--- src/rtl/alu_acc_core_pkg.sv ---
// Shared definitions for the accumulator ALU core: opcode map, FSM states and opcode helpers.
// The CPU sequencer imports the same package so opcode values stay in one place.
package alu_acc_core_pkg;

    localparam logic [3:0] OP_ADD  = 4'h0;
    localparam logic [3:0] OP_SUB  = 4'h1;
    localparam logic [3:0] OP_SHL  = 4'h2;
    localparam logic [3:0] OP_CMP  = 4'h3;
    localparam logic [3:0] OP_EXOR = 4'h4;
    localparam logic [3:0] OP_BCMP = 4'h5;
    localparam logic [3:0] OP_AND  = 4'h6;
    localparam logic [3:0] OP_NAND = 4'h7;
    localparam logic [3:0] OP_OR   = 4'h8;
    localparam logic [3:0] OP_NOR  = 4'h9;
    localparam logic [3:0] OP_SHR  = 4'hA;
    localparam logic [3:0] OP_ROL  = 4'hB;

    typedef enum logic {
        ST_IDLE  = 1'b0,
        ST_SHIFT = 1'b1
    } state_t;

    function automatic logic isShiftOp(input logic [3:0] op);
        return (op == OP_SHL) || (op == OP_SHR) || (op == OP_ROL);
    endfunction

    function automatic logic isIllegalOp(input logic [3:0] op);
        return op >= 4'hC;
    endfunction

endpackage

--- src/rtl/alu_acc_core_comb.sv ---
// Combinational single-cycle datapath: result, carry/borrow and signed overflow for
// the arithmetic, compare and logic opcodes. Shifts and illegal opcodes yield zeros.
module alu_acc_core_comb
    import alu_acc_core_pkg::*;
#(
    parameter int WIDTH = 8
) (
    input  logic [WIDTH-1:0] acc_i,
    input  logic [WIDTH-1:0] operand_i,
    input  logic [3:0]       opcode_i,
    input  logic             cin_i,
    output logic [WIDTH-1:0] result_o,
    output logic             cout_o,
    output logic             ovf_o
);

    localparam int MSB = WIDTH - 1;

    logic [WIDTH:0] sum;
    logic [WIDTH:0] diff;
    logic [WIDTH:0] cmpDiff;

    // One extra bit on top carries the ADD carry / SUB borrow out.
    assign sum     = {1'b0, acc_i} + {1'b0, operand_i} + {{WIDTH{1'b0}}, cin_i};
    assign diff    = {1'b0, acc_i} - {1'b0, operand_i} - {{WIDTH{1'b0}}, cin_i};
    assign cmpDiff = {1'b0, acc_i} - {1'b0, operand_i};

    always_comb begin
        result_o = '0;
        cout_o   = 1'b0;
        ovf_o    = 1'b0;
        case (opcode_i)
            OP_ADD: begin
                result_o = sum[MSB:0];
                cout_o   = sum[WIDTH];
                ovf_o    = (acc_i[MSB] == operand_i[MSB]) && (sum[MSB] != acc_i[MSB]);
            end
            OP_SUB: begin
                result_o = diff[MSB:0];
                cout_o   = diff[WIDTH];
                ovf_o    = (acc_i[MSB] != operand_i[MSB]) && (diff[MSB] != acc_i[MSB]);
            end
            // CMP reports the difference so the top can derive zero/neg; ACC is not written.
            OP_CMP: begin
                result_o = cmpDiff[MSB:0];
                cout_o   = cmpDiff[WIDTH];
                ovf_o    = (acc_i[MSB] != operand_i[MSB]) && (cmpDiff[MSB] != acc_i[MSB]);
            end
            OP_EXOR: result_o = acc_i ^ operand_i;
            OP_BCMP: result_o = ~acc_i;
            OP_AND:  result_o = acc_i & operand_i;
            OP_NAND: result_o = ~(acc_i & operand_i);
            OP_OR:   result_o = acc_i | operand_i;
            OP_NOR:  result_o = ~(acc_i | operand_i);
            default: ;
        endcase
    end

endmodule

--- src/rtl/alu_acc_core.sv ---
// Accumulator ALU core: holds ACC and registered flags, runs single-cycle ops through
// alu_acc_core_comb and multi-bit shifts one bit per enabled cycle under start/busy/done.
module alu_acc_core
    import alu_acc_core_pkg::*;
#(
    parameter  int WIDTH = 8,
    localparam int SHW   = $clog2(WIDTH)
) (
    input  logic             clk_i,
    input  logic             rst_ni,
    input  logic             ce_i,
    input  logic             load_i,
    input  logic             start_i,
    input  logic [3:0]       opcode_i,
    input  logic [WIDTH-1:0] data_in_i,
    input  logic [SHW-1:0]   shamt_i,
    input  logic             cin_i,
    output logic [WIDTH-1:0] data_out_o,
    output logic             busy_o,
    output logic             done_o,
    output logic             cout_o,
    output logic             zero_o,
    output logic             neg_o,
    output logic             ovf_o,
    output logic             err_o
);

    localparam int MSB = WIDTH - 1;

    state_t           state_q, state_d;
    logic [WIDTH-1:0] acc_q, acc_d;
    logic [SHW-1:0]   shiftCnt_q, shiftCnt_d;
    logic [3:0]       shiftOp_q, shiftOp_d;
    logic             busy_q, busy_d;
    logic             done_q, done_d;
    logic             err_q, err_d;
    logic             cout_q, cout_d;
    logic             zero_q, zero_d;
    logic             neg_q, neg_d;
    logic             ovf_q, ovf_d;

    logic [WIDTH-1:0] aluResult;
    logic             aluCout;
    logic             aluOvf;
    logic [3:0]       stepOp;
    logic [WIDTH-1:0] stepAcc;
    logic             stepOut;

    // Returns {bit shifted out, shifted value}; for ROL the bit out is the one wrapped.
    function automatic logic [WIDTH:0] shiftStep(input logic [WIDTH-1:0] v, input logic [3:0] op);
        logic [WIDTH:0] r;
        r = {v[MSB], v[MSB-1:0], 1'b0};
        case (op)
            OP_SHR:  r = {v[0], 1'b0, v[MSB:1]};
            OP_ROL:  r = {v[MSB], v[MSB-1:0], v[MSB]};
            default: ;
        endcase
        return r;
    endfunction

    alu_acc_core_comb #(.WIDTH(WIDTH)) u_comb (
        .acc_i     (acc_q),
        .operand_i (data_in_i),
        .opcode_i  (opcode_i),
        .cin_i     (cin_i),
        .result_o  (aluResult),
        .cout_o    (aluCout),
        .ovf_o     (aluOvf)
    );

    assign stepOp             = (state_q == ST_SHIFT) ? shiftOp_q : opcode_i;
    assign {stepOut, stepAcc} = shiftStep(acc_q, stepOp);

    // SHIFT stays entered through the done cycle (counter at zero) so a new start
    // cannot slip in while busy is still reported.
    always_comb begin
        state_d    = state_q;
        acc_d      = acc_q;
        shiftCnt_d = shiftCnt_q;
        shiftOp_d  = shiftOp_q;
        busy_d     = busy_q;
        done_d     = done_q;
        err_d      = err_q;
        cout_d     = cout_q;
        zero_d     = zero_q;
        neg_d      = neg_q;
        ovf_d      = ovf_q;
        if (ce_i) begin
            done_d = 1'b0;
            err_d  = 1'b0;
            case (state_q)
                ST_IDLE: begin
                    if (load_i) begin
                        acc_d = data_in_i;
                    end else if (start_i) begin
                        done_d = 1'b1;
                        if (isIllegalOp(opcode_i)) begin
                            err_d = 1'b1;
                        end else if (isShiftOp(opcode_i)) begin
                            if (shamt_i == '0) begin
                                cout_d = 1'b0;
                                ovf_d  = 1'b0;
                                zero_d = (acc_q == '0);
                                neg_d  = acc_q[MSB];
                            end else begin
                                acc_d      = stepAcc;
                                shiftOp_d  = opcode_i;
                                shiftCnt_d = shamt_i - SHW'(1);
                                state_d    = ST_SHIFT;
                                busy_d     = 1'b1;
                                done_d     = (shamt_i == SHW'(1));
                                if (shamt_i == SHW'(1)) begin
                                    cout_d = stepOut;
                                    ovf_d  = 1'b0;
                                    zero_d = (stepAcc == '0);
                                    neg_d  = stepAcc[MSB];
                                end
                            end
                        end else begin
                            if (opcode_i != OP_CMP) begin
                                acc_d = aluResult;
                            end
                            cout_d = aluCout;
                            ovf_d  = aluOvf;
                            zero_d = (aluResult == '0);
                            neg_d  = aluResult[MSB];
                        end
                    end
                end
                ST_SHIFT: begin
                    if (shiftCnt_q == '0) begin
                        state_d = ST_IDLE;
                        busy_d  = 1'b0;
                    end else begin
                        acc_d      = stepAcc;
                        shiftCnt_d = shiftCnt_q - SHW'(1);
                        done_d     = (shiftCnt_q == SHW'(1));
                        if (shiftCnt_q == SHW'(1)) begin
                            cout_d = stepOut;
                            ovf_d  = 1'b0;
                            zero_d = (stepAcc == '0);
                            neg_d  = stepAcc[MSB];
                        end
                    end
                end
                default: state_d = ST_IDLE;
            endcase
        end
    end

    always_ff @(posedge clk_i or negedge rst_ni) begin
        if (!rst_ni) begin
            state_q    <= ST_IDLE;
            acc_q      <= '0;
            shiftCnt_q <= '0;
            shiftOp_q  <= OP_SHL;
            busy_q     <= 1'b0;
            done_q     <= 1'b0;
            err_q      <= 1'b0;
            cout_q     <= 1'b0;
            zero_q     <= 1'b0;
            neg_q      <= 1'b0;
            ovf_q      <= 1'b0;
        end else begin
            state_q    <= state_d;
            acc_q      <= acc_d;
            shiftCnt_q <= shiftCnt_d;
            shiftOp_q  <= shiftOp_d;
            busy_q     <= busy_d;
            done_q     <= done_d;
            err_q      <= err_d;
            cout_q     <= cout_d;
            zero_q     <= zero_d;
            neg_q      <= neg_d;
            ovf_q      <= ovf_d;
        end
    end

    // A pending pulse is masked while ce is low and shows in the next enabled cycle.
    assign done_o     = done_q & ce_i;
    assign err_o      = err_q & ce_i;
    assign data_out_o = acc_q;
    assign busy_o     = busy_q;
    assign cout_o     = cout_q;
    assign zero_o     = zero_q;
    assign neg_o      = neg_q;
    assign ovf_o      = ovf_q;

endmodule
--- config.mk ---
export PLATFORM = ihp-sg13g2
export DESIGN_NAME = alu_acc_core
export DESIGN_NICKNAME = d
export VERILOG_FILES = /design/src/rtl/alu_acc_core_pkg.sv /design/src/rtl/alu_acc_core_comb.sv /design/src/rtl/alu_acc_core.sv
export SDC_FILE = /design/constraint.sdc
export NUM_CORES = 1
export LEC_CHECK = 0
export CAP_MARGIN = 15
export CORE_ASPECT_RATIO = 0.6
export CORE_MARGIN = 22
export CORE_UTILIZATION = 33
export CTS_BUF_LIST = sg13g2_buf_4 sg13g2_buf_8
export DETAILED_ROUTE_END_ITERATION = 16
export DONT_BUFFER_PORTS = 1
export GPL_ROUTABILITY_DRIVEN = 0
export GPL_TIMING_DRIVEN = 1
export HOLD_SLACK_MARGIN = 0.02
export PLACE_DENSITY = 0.46
export SYNTH_ARGS = -nofsm -noshare
export SYNTH_HDL_FRONTEND = slang
export SYNTH_SLANG_ARGS = --single-unit
--- constraint.sdc ---
create_clock -name clk_i -period 3.2 [get_ports clk_i]
set_clock_uncertainty 0.2 [all_clocks]
set_input_delay 0.48 -clock clk_i [delete_from_list [all_inputs] [get_ports clk_i]]
set_output_delay 0.48 -clock clk_i [all_outputs]
set_load 0.02 [all_outputs]
==> flow_metrics.env, run 1 <==
export IMPL_status="finished, final reports clean"
export IMPL_numPortBuffers=0
export IMPL_dieArea_sq_um=31900
export IMPL_drt_iter0_drc=190
export IMPL_startpoint="data_out_o[2]"
export IMPL_crit_fanout=6
export IMPL_synth_yosys_seq_area_share=0.191
export IMPL_p_int_mw=1.02
export IMPL_rrSetupSlack_ns=0.63
export IMPL_wirelength_um=16400
export IMPL_p_switching_uw=778
export IMPL_hold_viol_final=0
export IMPL_maxSlewViolCount=0
export IMPL_switching_share=0.433
export IMPL_drc_errors=0
export IMPL_rsz0062_at_grt="false"
export IMPL_ff2ff_path_depth=10
export IMPL_p_comb_frac=0.518
export IMPL_num_antenna_cells=0
export IMPL_clk_latency_ns=0.14
export IMPL_cp_end_kind="register"
export IMPL_maxSlewHeadroom=0.815
export IMPL_ir_worst_vdd_uv=3650
export IMPL_cts_buffers=5
export IMPL_clockBufferDepth=2
export IMPL_worstReg2RegStart="data_out_o[2]"
export IMPL_cp_arrival_ns=2.40
export IMPL_io_pins=36
export IMPL_drive_above_1_share=0.0248
export IMPL_maxCapViolCount=0
export IMPL_power_mw=1.80
export IMPL_critPathCapture="zero_o"
export IMPL_fin_ws_ns=0.629
export IMPL_hpwl_um=12900
export IMPL_design_core_area_sq_um=17600
export IMPL_clock_sinks=23
export IMPL_power_frac_seq=0.371
export IMPL_tightest_slew_ns=0.465
export IMPL_clock_fmax_mhz=389
export IMPL_drv_fanout=0
export IMPL_root_buffer="buf_8"
export IMPL_antenna_left=0
export IMPL_nWellTaps=0
export IMPL_rows=27
export IMPL_finalSetupTns_ns=0
export IMPL_cts_tree="built"
export IMPL_synth_nets=530
export IMPL_grt_pass1_wl_um=24900
export IMPL_clkPwrFrac=0.111
export IMPL_multi_input_area_sq_um=4190
export IMPL_syn_avg_cell_area_sq_um=11.6
export IMPL_critPathKind="register to register"
export IMPL_grt_pass1_vias=3688
export IMPL_ctsResizeCount=0
export IMPL_yosysWarnings=1
export IMPL_synth_cell_types=35
export IMPL_viasPerCell=7.17
export IMPL_setup_viol=0
export IMPL_reg2reg_to="zero_o"
export IMPL_cellPowerDensity_nw_per_um2=315
export IMPL_area_growth_syn_to_layout_pct=-3.14
export IMPL_gr_total_overflow=0
export IMPL_final_nets=506
export IMPL_worstSetupStartpointType="register"
export IMPL_postCtsHoldBufs=0
export IMPL_mappedNetlistArea_sq_um=5890
export IMPL_nFillCells=1236
export IMPL_antenna_found_initial=0
export IMPL_final_min_clock_period_ns=2.57
export IMPL_die_y_um=147
export IMPL_die_width_um=216
export IMPL_power_leakage_nw=751
export IMPL_dp_slack_ns=0.651
export IMPL_syn_inst=509
export IMPL_fin_crit_sh=0.803
export IMPL_hold_class="register to register"
export IMPL_num_vias=3472
export IMPL_grt_max_degree=33
export IMPL_final_common_cell="o21ai_1"
export IMPL_clk_pin_slew_ns=0.03
export IMPL_worstPathRequired_ns=3.03
export IMPL_synth_seq_cells=23
export IMPL_cts_setup_buffers=0
export IMPL_initial_utilization=0.335
export IMPL_dr_pass1_iters=4
export IMPL_htreeDepth=2
export IMPL_mostFrequentLayoutCells="55 x o21ai_1, 54 x nand2_1, 40 x nor2_1"
export IMPL_grt_use_total=0.0683
export IMPL_wl_per_cell_um=33.9
export IMPL_final_seq_area_sq_um=1130
## worst min-delay path by stage
stage / endpoint / cells past startpoint / slack (ns) / startpoint
after floorplan: shiftOp_q[1] / 1 / 0.06 / shiftOp_q[1]
final: shiftOp_q[1] / 1 / 0.07 / shiftOp_q[1]
after CTS: shiftOp_q[1] / 1 / 0.08 / shiftOp_q[1]
after global placement: shiftOp_q[2] / 1 / 0.07 / shiftOp_q[2]
after global routing: shiftOp_q[1] / 1 / 0.09 / shiftOp_q[1]
after detailed placement: shiftOp_q[1] / 1 / 0.07 / shiftOp_q[1]
## routing by layer
layer / up-vias / wire length [um] / GRT usage
Metal4: 3 / 498 / 0
Metal2: 1633 / 6560 / 0.128
Metal1: 1750 / - / -
Metal5: - / 30 / 0
Metal3: 86 / 9330 / 0.142
## power groups by stage
stage / Sequential (mW) / Combinational, mW / Clock (mW)
after floorplan: 0.626 / 0.794 / 0
after CTS: 0.672 / 0.920 / 0.203
after global routing: 0.683 / 1.02 / 0.216
final: 0.666 / 0.930 / 0.199
after detailed placement: 0.674 / 0.916 / 0
after global placement: 0.674 / 0.926 / 0
## stage by stage
stage	cells	area [sq um]	hold slack [ns]	utilization
2_1_floorplan	509	5890	0.0569	-
5_1_grt	484	5700	0.0853	0.324
3_3_place_gp	478	5580	0.0662	0.317
6_report	484	5700	0.0740	0.324
3_5_place_dp	478	5580	0.0670	0.317
4_1_cts	484	5700	0.0773	0.324
## worst max-delay path: stages (launching register included)
cell and delay (ns):
dfrbpq_1 0.26, buf_1 0.20, nor2b_1 0.14, nor3_1 0.07
nor4_1 0.42, or3_1 0.29, a21oi_2 0.06, nor4_2 0.17
xor2_1 0.17, a221oi_1 0.30, a21o_1 0.17
## cells in the mapped netlist
cell type | count | area (sq um)
a21o_1 | 11 | 140
a21oi_1 | 32 | 290
a21oi_2 | 2 | 29.0
a221oi_1 | 20 | 290
a22oi_1 | 16 | 174
and2_1 | 15 | 136
and3_1 | 5 | 63.5
and4_1 | 2 | 29.0
buf_1 | 40 | 290
buf_16 | 1 | 45.4
buf_2 | 8 | 72.6
buf_4 | 2 | 29.0
buf_8 | 1 | 23.6
dfrbpq_1 | 23 | 1130
inv_1 | 19 | 103
inv_2 | 1 | 7.26
mux2_1 | 15 | 272
nand2_1 | 54 | 392
nand2b_1 | 23 | 209
nand2b_2 | 1 | 14.5
nand3_1 | 19 | 172
nand3b_1 | 4 | 50.8
nand4_1 | 8 | 87.1
nor2_1 | 40 | 290
nor2b_1 | 22 | 200
nor3_1 | 15 | 136
nor3_2 | 1 | 16.3
nor4_1 | 12 | 131
nor4_2 | 2 | 43.5
o21ai_1 | 55 | 499
or2_1 | 8 | 72.6
or3_1 | 7 | 88.9
or4_1 | 3 | 43.5
xnor2_1 | 16 | 232
xor2_1 | 6 | 87.1
## logic make-up (layout without fill, tap and decap cells)
family                 count (synthesis)  count (layout)  share of synthesized area
AO/OA/AOI/OAI                        136             136                      0.242
XOR/XNOR                              22              22                     0.0542
buffers and inverters                 72              47                     0.0971
flip-flops                            23              23                      0.191
multiplexers                          15              15                     0.0462
AND/OR/NAND/NOR                      241             241                      0.370
## registers in the layout (all words and copies together), names as in the netlist
name	count
cout_o	1
state_q	1
data_out_o	8
shiftOp_q	4
zero_o	1
err_q	1
busy_o	1
ovf_o	1
shiftCnt_q	3
done_q	1
neg_o	1
## area by class of cell
class,count,share of cell area
clock buffers,5,0.0207
multi-input cells,414,0.735
flip-flops and latches,23,0.198
clock inverters,1,0.000955
repair buffers,21,0.0267
inverters,20,0.0194
Note: power is estimated with default switching activity, not from simulation.
==> run 2, diff against run 1 <==
- clock period: 3.2 -> 2.4 ns (I/O delays scaled with it)
==> run 2 against run 1 <==
Effect of this change: wire length up 0.81%; clock-buffer cell count is the same; first-iteration DRC count rose by 17%; register-to-register slack lost 0.49 ns; global-route usage fell by 0.055 points; via count is 1.8% higher; maximum frequency grew 14%; clock power is 31% higher; largest power group unchanged; cell count is 2.5% higher; setup slack got worse by 0.49 ns.
==> flow_metrics.env, run 2 (synthesis results as in run 1) <==
export IMPL_rsz0062_at_grt="false"
export IMPL_critPathMaxStageDelay_ns=0.28
export IMPL_clk_pin_slew_ns=0.03
export IMPL_wirelength_um=16500
export IMPL_power_leakage_nw=748
export IMPL_drv_fanout=0
export IMPL_grt_use_total=0.0677
export IMPL_finalSetupTns_ns=0
export IMPL_gr_total_overflow=0
export IMPL_num_vias=3536
export IMPL_drc_errors=0
export IMPL_cts_buffers=5
export IMPL_num_antenna_cells=0
export IMPL_ir_worst_vdd_uv=3570
export IMPL_largest_register_ffs=8
export IMPL_setup_viol=0
export IMPL_cp_end_kind="register"
export IMPL_critPathKind="register to register"
export IMPL_reg2reg_to="zero_o"
export IMPL_min_to="shiftOp_q[2]"
export IMPL_hold_viol_final=0
export IMPL_antenna_found_initial=0
export IMPL_antenna_left=0
export IMPL_final_common_cell="o21ai_1"
export IMPL_clockBufferDepth=2
export IMPL_drt_iter0_drc=222
export IMPL_io_pins=36
export IMPL_hpwl_um=13100
export IMPL_crit_family="simple AND/OR/NAND/NOR gates"
export IMPL_viasPerCell=7.13
export IMPL_htreeDepth=2
export IMPL_cts_tree="built"
export IMPL_nFillCells=1214
export IMPL_maxSlewViolCount=0
export IMPL_dr_pass1_iters=4
export IMPL_worstReg2RegStart="data_out_o[1]"
export IMPL_final_min_clock_period_ns=2.26
export IMPL_cellPowerDensity_nw_per_um2=421
export IMPL_holdPathStages=1
export IMPL_die_width_um=216
export IMPL_worstSetupStartpointType="register"
export IMPL_cp_slowest_cell="a221oi_1"
export IMPL_hold_class="register to register"
export IMPL_clk_latency_ns=0.15
export IMPL_maxCapViolCount=0
export IMPL_clock_fmax_mhz=442
export IMPL_postCtsHoldBufs=0
export IMPL_root_buffer="buf_8"
export IMPL_status="finished, final reports clean"
export IMPL_crit_fanout=8
export IMPL_rows=27
export IMPL_crit_chain="buf_2 -> buf_1 -> nor2_1 -> o21ai_1 -> a221oi_1 -> nor2_1 -> nor4_1 -> nand4_1 -> nor4_1 -> a21o_1"
export IMPL_mostFrequentLayoutCells="55 x o21ai_1, 54 x nand2_1, 40 x nor2_1"
export IMPL_maxSlewHeadroom=0.816
export IMPL_nWellTaps=0
export IMPL_wl_per_cell_um=33.4
export IMPL_initial_utilization=0.335
export IMPL_fin_crit_sh=0.944
export IMPL_final_nets=518
export IMPL_area_growth_syn_to_layout_pct=-1.42
export IMPL_crit_buf_inv=2
export IMPL_power_mw=2.44
export IMPL_ff2ff_path_depth=10
export IMPL_numPortBuffers=0
export IMPL_worstPathRequired_ns=2.23
export IMPL_min_delay_start="shiftOp_q[2]"
export IMPL_design_core_area_sq_um=17600
export IMPL_die_y_um=147
export IMPL_rrSetupSlack_ns=0.14
export IMPL_grt_max_degree=33
export IMPL_tightest_slew_ns=0.462
export IMPL_grt_pass1_vias=3668
export IMPL_grt_pass1_wl_um=24700
export IMPL_dieArea_sq_um=31900
export IMPL_startpoint="data_out_o[1]"
export IMPL_drive_above_1_share=0.0302
export IMPL_clock_sinks=23
export IMPL_cp_arrival_ns=2.09
==> run 2: final cells by class <==
| class | instances | area, sq um | share of cell area |
|---|---|---|---|
| flip-flops and latches | 23 | 1130 | 0.194 |
| repair buffers | 33 | 243 | 0.0419 |
| clock buffers | 5 | 118 | 0.0203 |
| inverters | 20 | 111 | 0.0191 |
| multi-input cells | 414 | 4200 | 0.724 |
| clock inverters | 1 | 5.44 | 0.000938 |
==> run 2: report_power, final <==
| part | total, mW | switching [mW] | internal [mW] |
|---|---|---|---|
| Combinational | 1.31 | 0.811 | 0.502 |
| Clock | 0.261 | 0.105 | 0.155 |
| Sequential | 0.868 | 0.146 | 0.722 |
| Total | 2.44 | 1.06 | 1.38 |
==> run 2: timing repair <==
item / in CTS / in global routing
gates resized for setup: 0 / 1
setup endpoints to repair: 0 / 1
setup buffers: 0 / 1
==> run 2: layer usage <==
metal / wire [um] / track usage / up-vias
Metal5: 34 / 0 / -
Metal3: 9360 / 0.140 / 48
Metal4: 162 / 0 / 6
Metal2: 6990 / 0.128 / 1707
Metal1: - / - / 1775
==> run 2: stage by stage <==
step	instance area [sq um]	cells	util	hold WS, ns	setup WS (ns)
6_report	5800	496	0.330	0.0764	0.135
3_5_place_dp	5660	489	0.322	0.0692	0.119
2_1_floorplan	5890	509	-	0.0569	0.357
5_1_grt	5800	496	0.330	0.0868	0.0311
3_3_place_gp	5660	489	0.322	0.0677	0.0226
4_1_cts	5790	495	0.329	0.0777	0.0901
==> run 2: worst max-delay path by stage <==
stage | to | slack [ns] | cells after the start
3_3_place_gp | zero_o | 0.02 | 9
6_report | zero_o | 0.14 | 10
4_1_cts | zero_o | 0.09 | 11
5_1_grt | zero_o | 0.03 | 11
2_1_floorplan | zero_o | 0.36 | 11
3_5_place_dp | zero_o | 0.12 | 9
==> run 3, diff against run 2 <==
- CORE_ASPECT_RATIO: 0.6 -> 1.75
==> run 3 against run 2 <==
Effect of this change: cell count down 0.81%; critical path depth unchanged; final area down 0.25%.
==> flow_metrics.env, run 3 (synthesis results as in run 1) <==
export IMPL_status="finished, final reports clean"
export IMPL_grt_max_degree=33
export IMPL_wirelength_um=16800
export IMPL_finalSetupTns_ns=0
export IMPL_drive_above_1_share=0.0467
export IMPL_p_int_mw=1.38
export IMPL_antenna_left=0
export IMPL_design_area_sq_um=5790
export IMPL_grt_pass1_vias=3429
export IMPL_tightest_slew_ns=0.448
export IMPL_final_nets=514
export IMPL_cp_arrival_ns=2.09
export IMPL_fin_ws_ns=0.137
export IMPL_largest_register_ffs=8
export IMPL_die_y_um=221
export IMPL_hold_viol_final=0
export IMPL_rsz0062_at_grt="false"
export IMPL_wl_per_cell_um=34.2
export IMPL_final_seq_area_sq_um=1130
export IMPL_area_growth_syn_to_layout_pct=-1.66
export IMPL_holdPathStages=1
export IMPL_hpwl_um=13500
export IMPL_clk_latency_ns=0.15
export IMPL_maxCapViolCount=0
export IMPL_final_common_cell="o21ai_1"
export IMPL_dr_pass1_iters=5
export IMPL_wl_metal4_um=905
export IMPL_rows=46
export IMPL_power_leakage_nw=741
export IMPL_switching_share=0.430
export IMPL_grt_use_total=0.0718
export IMPL_rrSetupSlack_ns=0.14
export IMPL_worstSetupStartpointType="register"
export IMPL_clk_pin_slew_ns=0.03
export IMPL_postPlaceCellArea_sq_um=5640
export IMPL_num_vias=3623
export IMPL_num_antenna_cells=0
export IMPL_power_frac_seq=0.358
export IMPL_crit_fanout=7
export IMPL_highest_layer="Metal5"
export IMPL_nFillCells=1235
export IMPL_fin_util=0.330
export IMPL_cp_end_kind="register"
export IMPL_maxSlewHeadroom=0.821
export IMPL_final_min_clock_period_ns=2.26
export IMPL_drt_iter0_drc=262
export IMPL_mostFrequentLayoutCells="55 x o21ai_1, 54 x nand2_1, 40 x nor2_1"
export IMPL_multi_input_area_sq_um=4200
export IMPL_hold_class="register to register"
export IMPL_reg2reg_to="zero_o"
export IMPL_cts_buffers=5
export IMPL_p_comb_frac=0.536
export IMPL_root_buffer="buf_8"
export IMPL_maxSlewViolCount=0
export IMPL_ff2ff_path_depth=10
export IMPL_setup_viol=0
export IMPL_io_pins=36
export IMPL_dp_slack_ns=0.140
export IMPL_worstReg2RegStart="data_out_o[0]"
export IMPL_clock_sinks=23
export IMPL_worstPathRequired_ns=2.23
export IMPL_p_switching_mw=1.05
export IMPL_numPortBuffers=0
export IMPL_initial_utilization=0.336
export IMPL_gr_total_overflow=0
export IMPL_wl_metal2_um=9680
export IMPL_fin_crit_sh=0.943
export IMPL_dieArea_sq_um=32000
export IMPL_cellPowerDensity_nw_per_um2=419
export IMPL_viasPerCell=7.36
export IMPL_clockBufferDepth=2
export IMPL_cts_tree="built"
export IMPL_antenna_found_initial=0
export IMPL_htreeDepth=2
export IMPL_grt_pass1_wl_um=25400
export IMPL_design_core_area_sq_um=17500
export IMPL_die_width_um=145
export IMPL_drv_fanout=0
export IMPL_min_delay_start="shiftOp_q[1]"
export IMPL_dr_wl_metal3_um=6230
export IMPL_clock_fmax_mhz=442
export IMPL_critPathKind="register to register"
export IMPL_min_to="shiftOp_q[1]"
export IMPL_nWellTaps=0
export IMPL_ir_worst_vdd_uv=4710
export IMPL_drc_errors=0
export IMPL_clkPwrFrac=0.106
[run 3: cell types whose count changed in the layout (fill, tap and decap cells not counted)]
cell	previous run	this run
or3_1	7	6
or3_2	0	1
buf_2	2	9
buf_1	31	20
[run 3: layout make-up]
type / count / share of cell area
sequential: 23 / 0.195
timing repair buffer: 29 / 0.0392
clock inverter: 1 / 0.000940
multi-input combinational: 414 / 0.726
inverter: 20 / 0.0191
clock buffer: 5 / 0.0204
[run 3: worst max path at each step]
stage | from | end | slack [ns]
after global routing | data_out_o[0] | zero_o | 0.02
final | data_out_o[0] | zero_o | 0.14
after global placement | data_out_o[0] | zero_o | 0.21
after detailed placement | data_in_i[0] | zero_o | 0.14
after floorplan | data_in_i[2] | zero_o | 0.36
after CTS | data_out_o[0] | zero_o | 0.15
[run 3: repair_timing]
action / CTS / global route
endpoints found under the setup margin: 0 / 1
hold buffers: 0 / 0
gates resized for setup: 0 / 2
setup buffers: 0 / 1
[run 3: stage by stage]
| step | cells | hold WS, ns | total power [mW] |
|---|---|---|---|
| CTS | 491 | 0.0797 | 2.42 |
| global route | 492 | 0.0937 | 2.61 |
| floorplan | 509 | 0.0569 | 1.89 |
| detailed placement | 485 | 0.0722 | 2.16 |
| finish | 492 | 0.0743 | 2.43 |
| global placement | 485 | 0.0664 | 2.16 |
[run 3: worst max-delay path: stages, from the launching register on]
cell	delay (ns)
dfrbpq_1	0.26
nand2b_2	0.17
a221oi_1	0.08
buf_2	0.13
nor4_1	0.27
or3_2	0.23
a21oi_2	0.05
nor4_2	0.16
xor2_1	0.14
a221oi_1	0.28
a21o_1	0.17
[run 3: metal layers]
layer,track usage,up-vias
Metal5,0,-
Metal4,0.00338,2
Metal3,0.0890,126
Metal2,0.213,1723
Metal1,-,1772
[run 3: power by group through the flow]
stage | logic [mW] | registers [mW] | clock network (mW)
global placement | 1.28 | 0.880 | 0
global route | 1.44 | 0.893 | 0.280
detailed placement | 1.28 | 0.880 | 0
CTS | 1.28 | 0.876 | 0.261
floorplan | 1.06 | 0.835 | 0
finish | 1.30 | 0.870 | 0.256
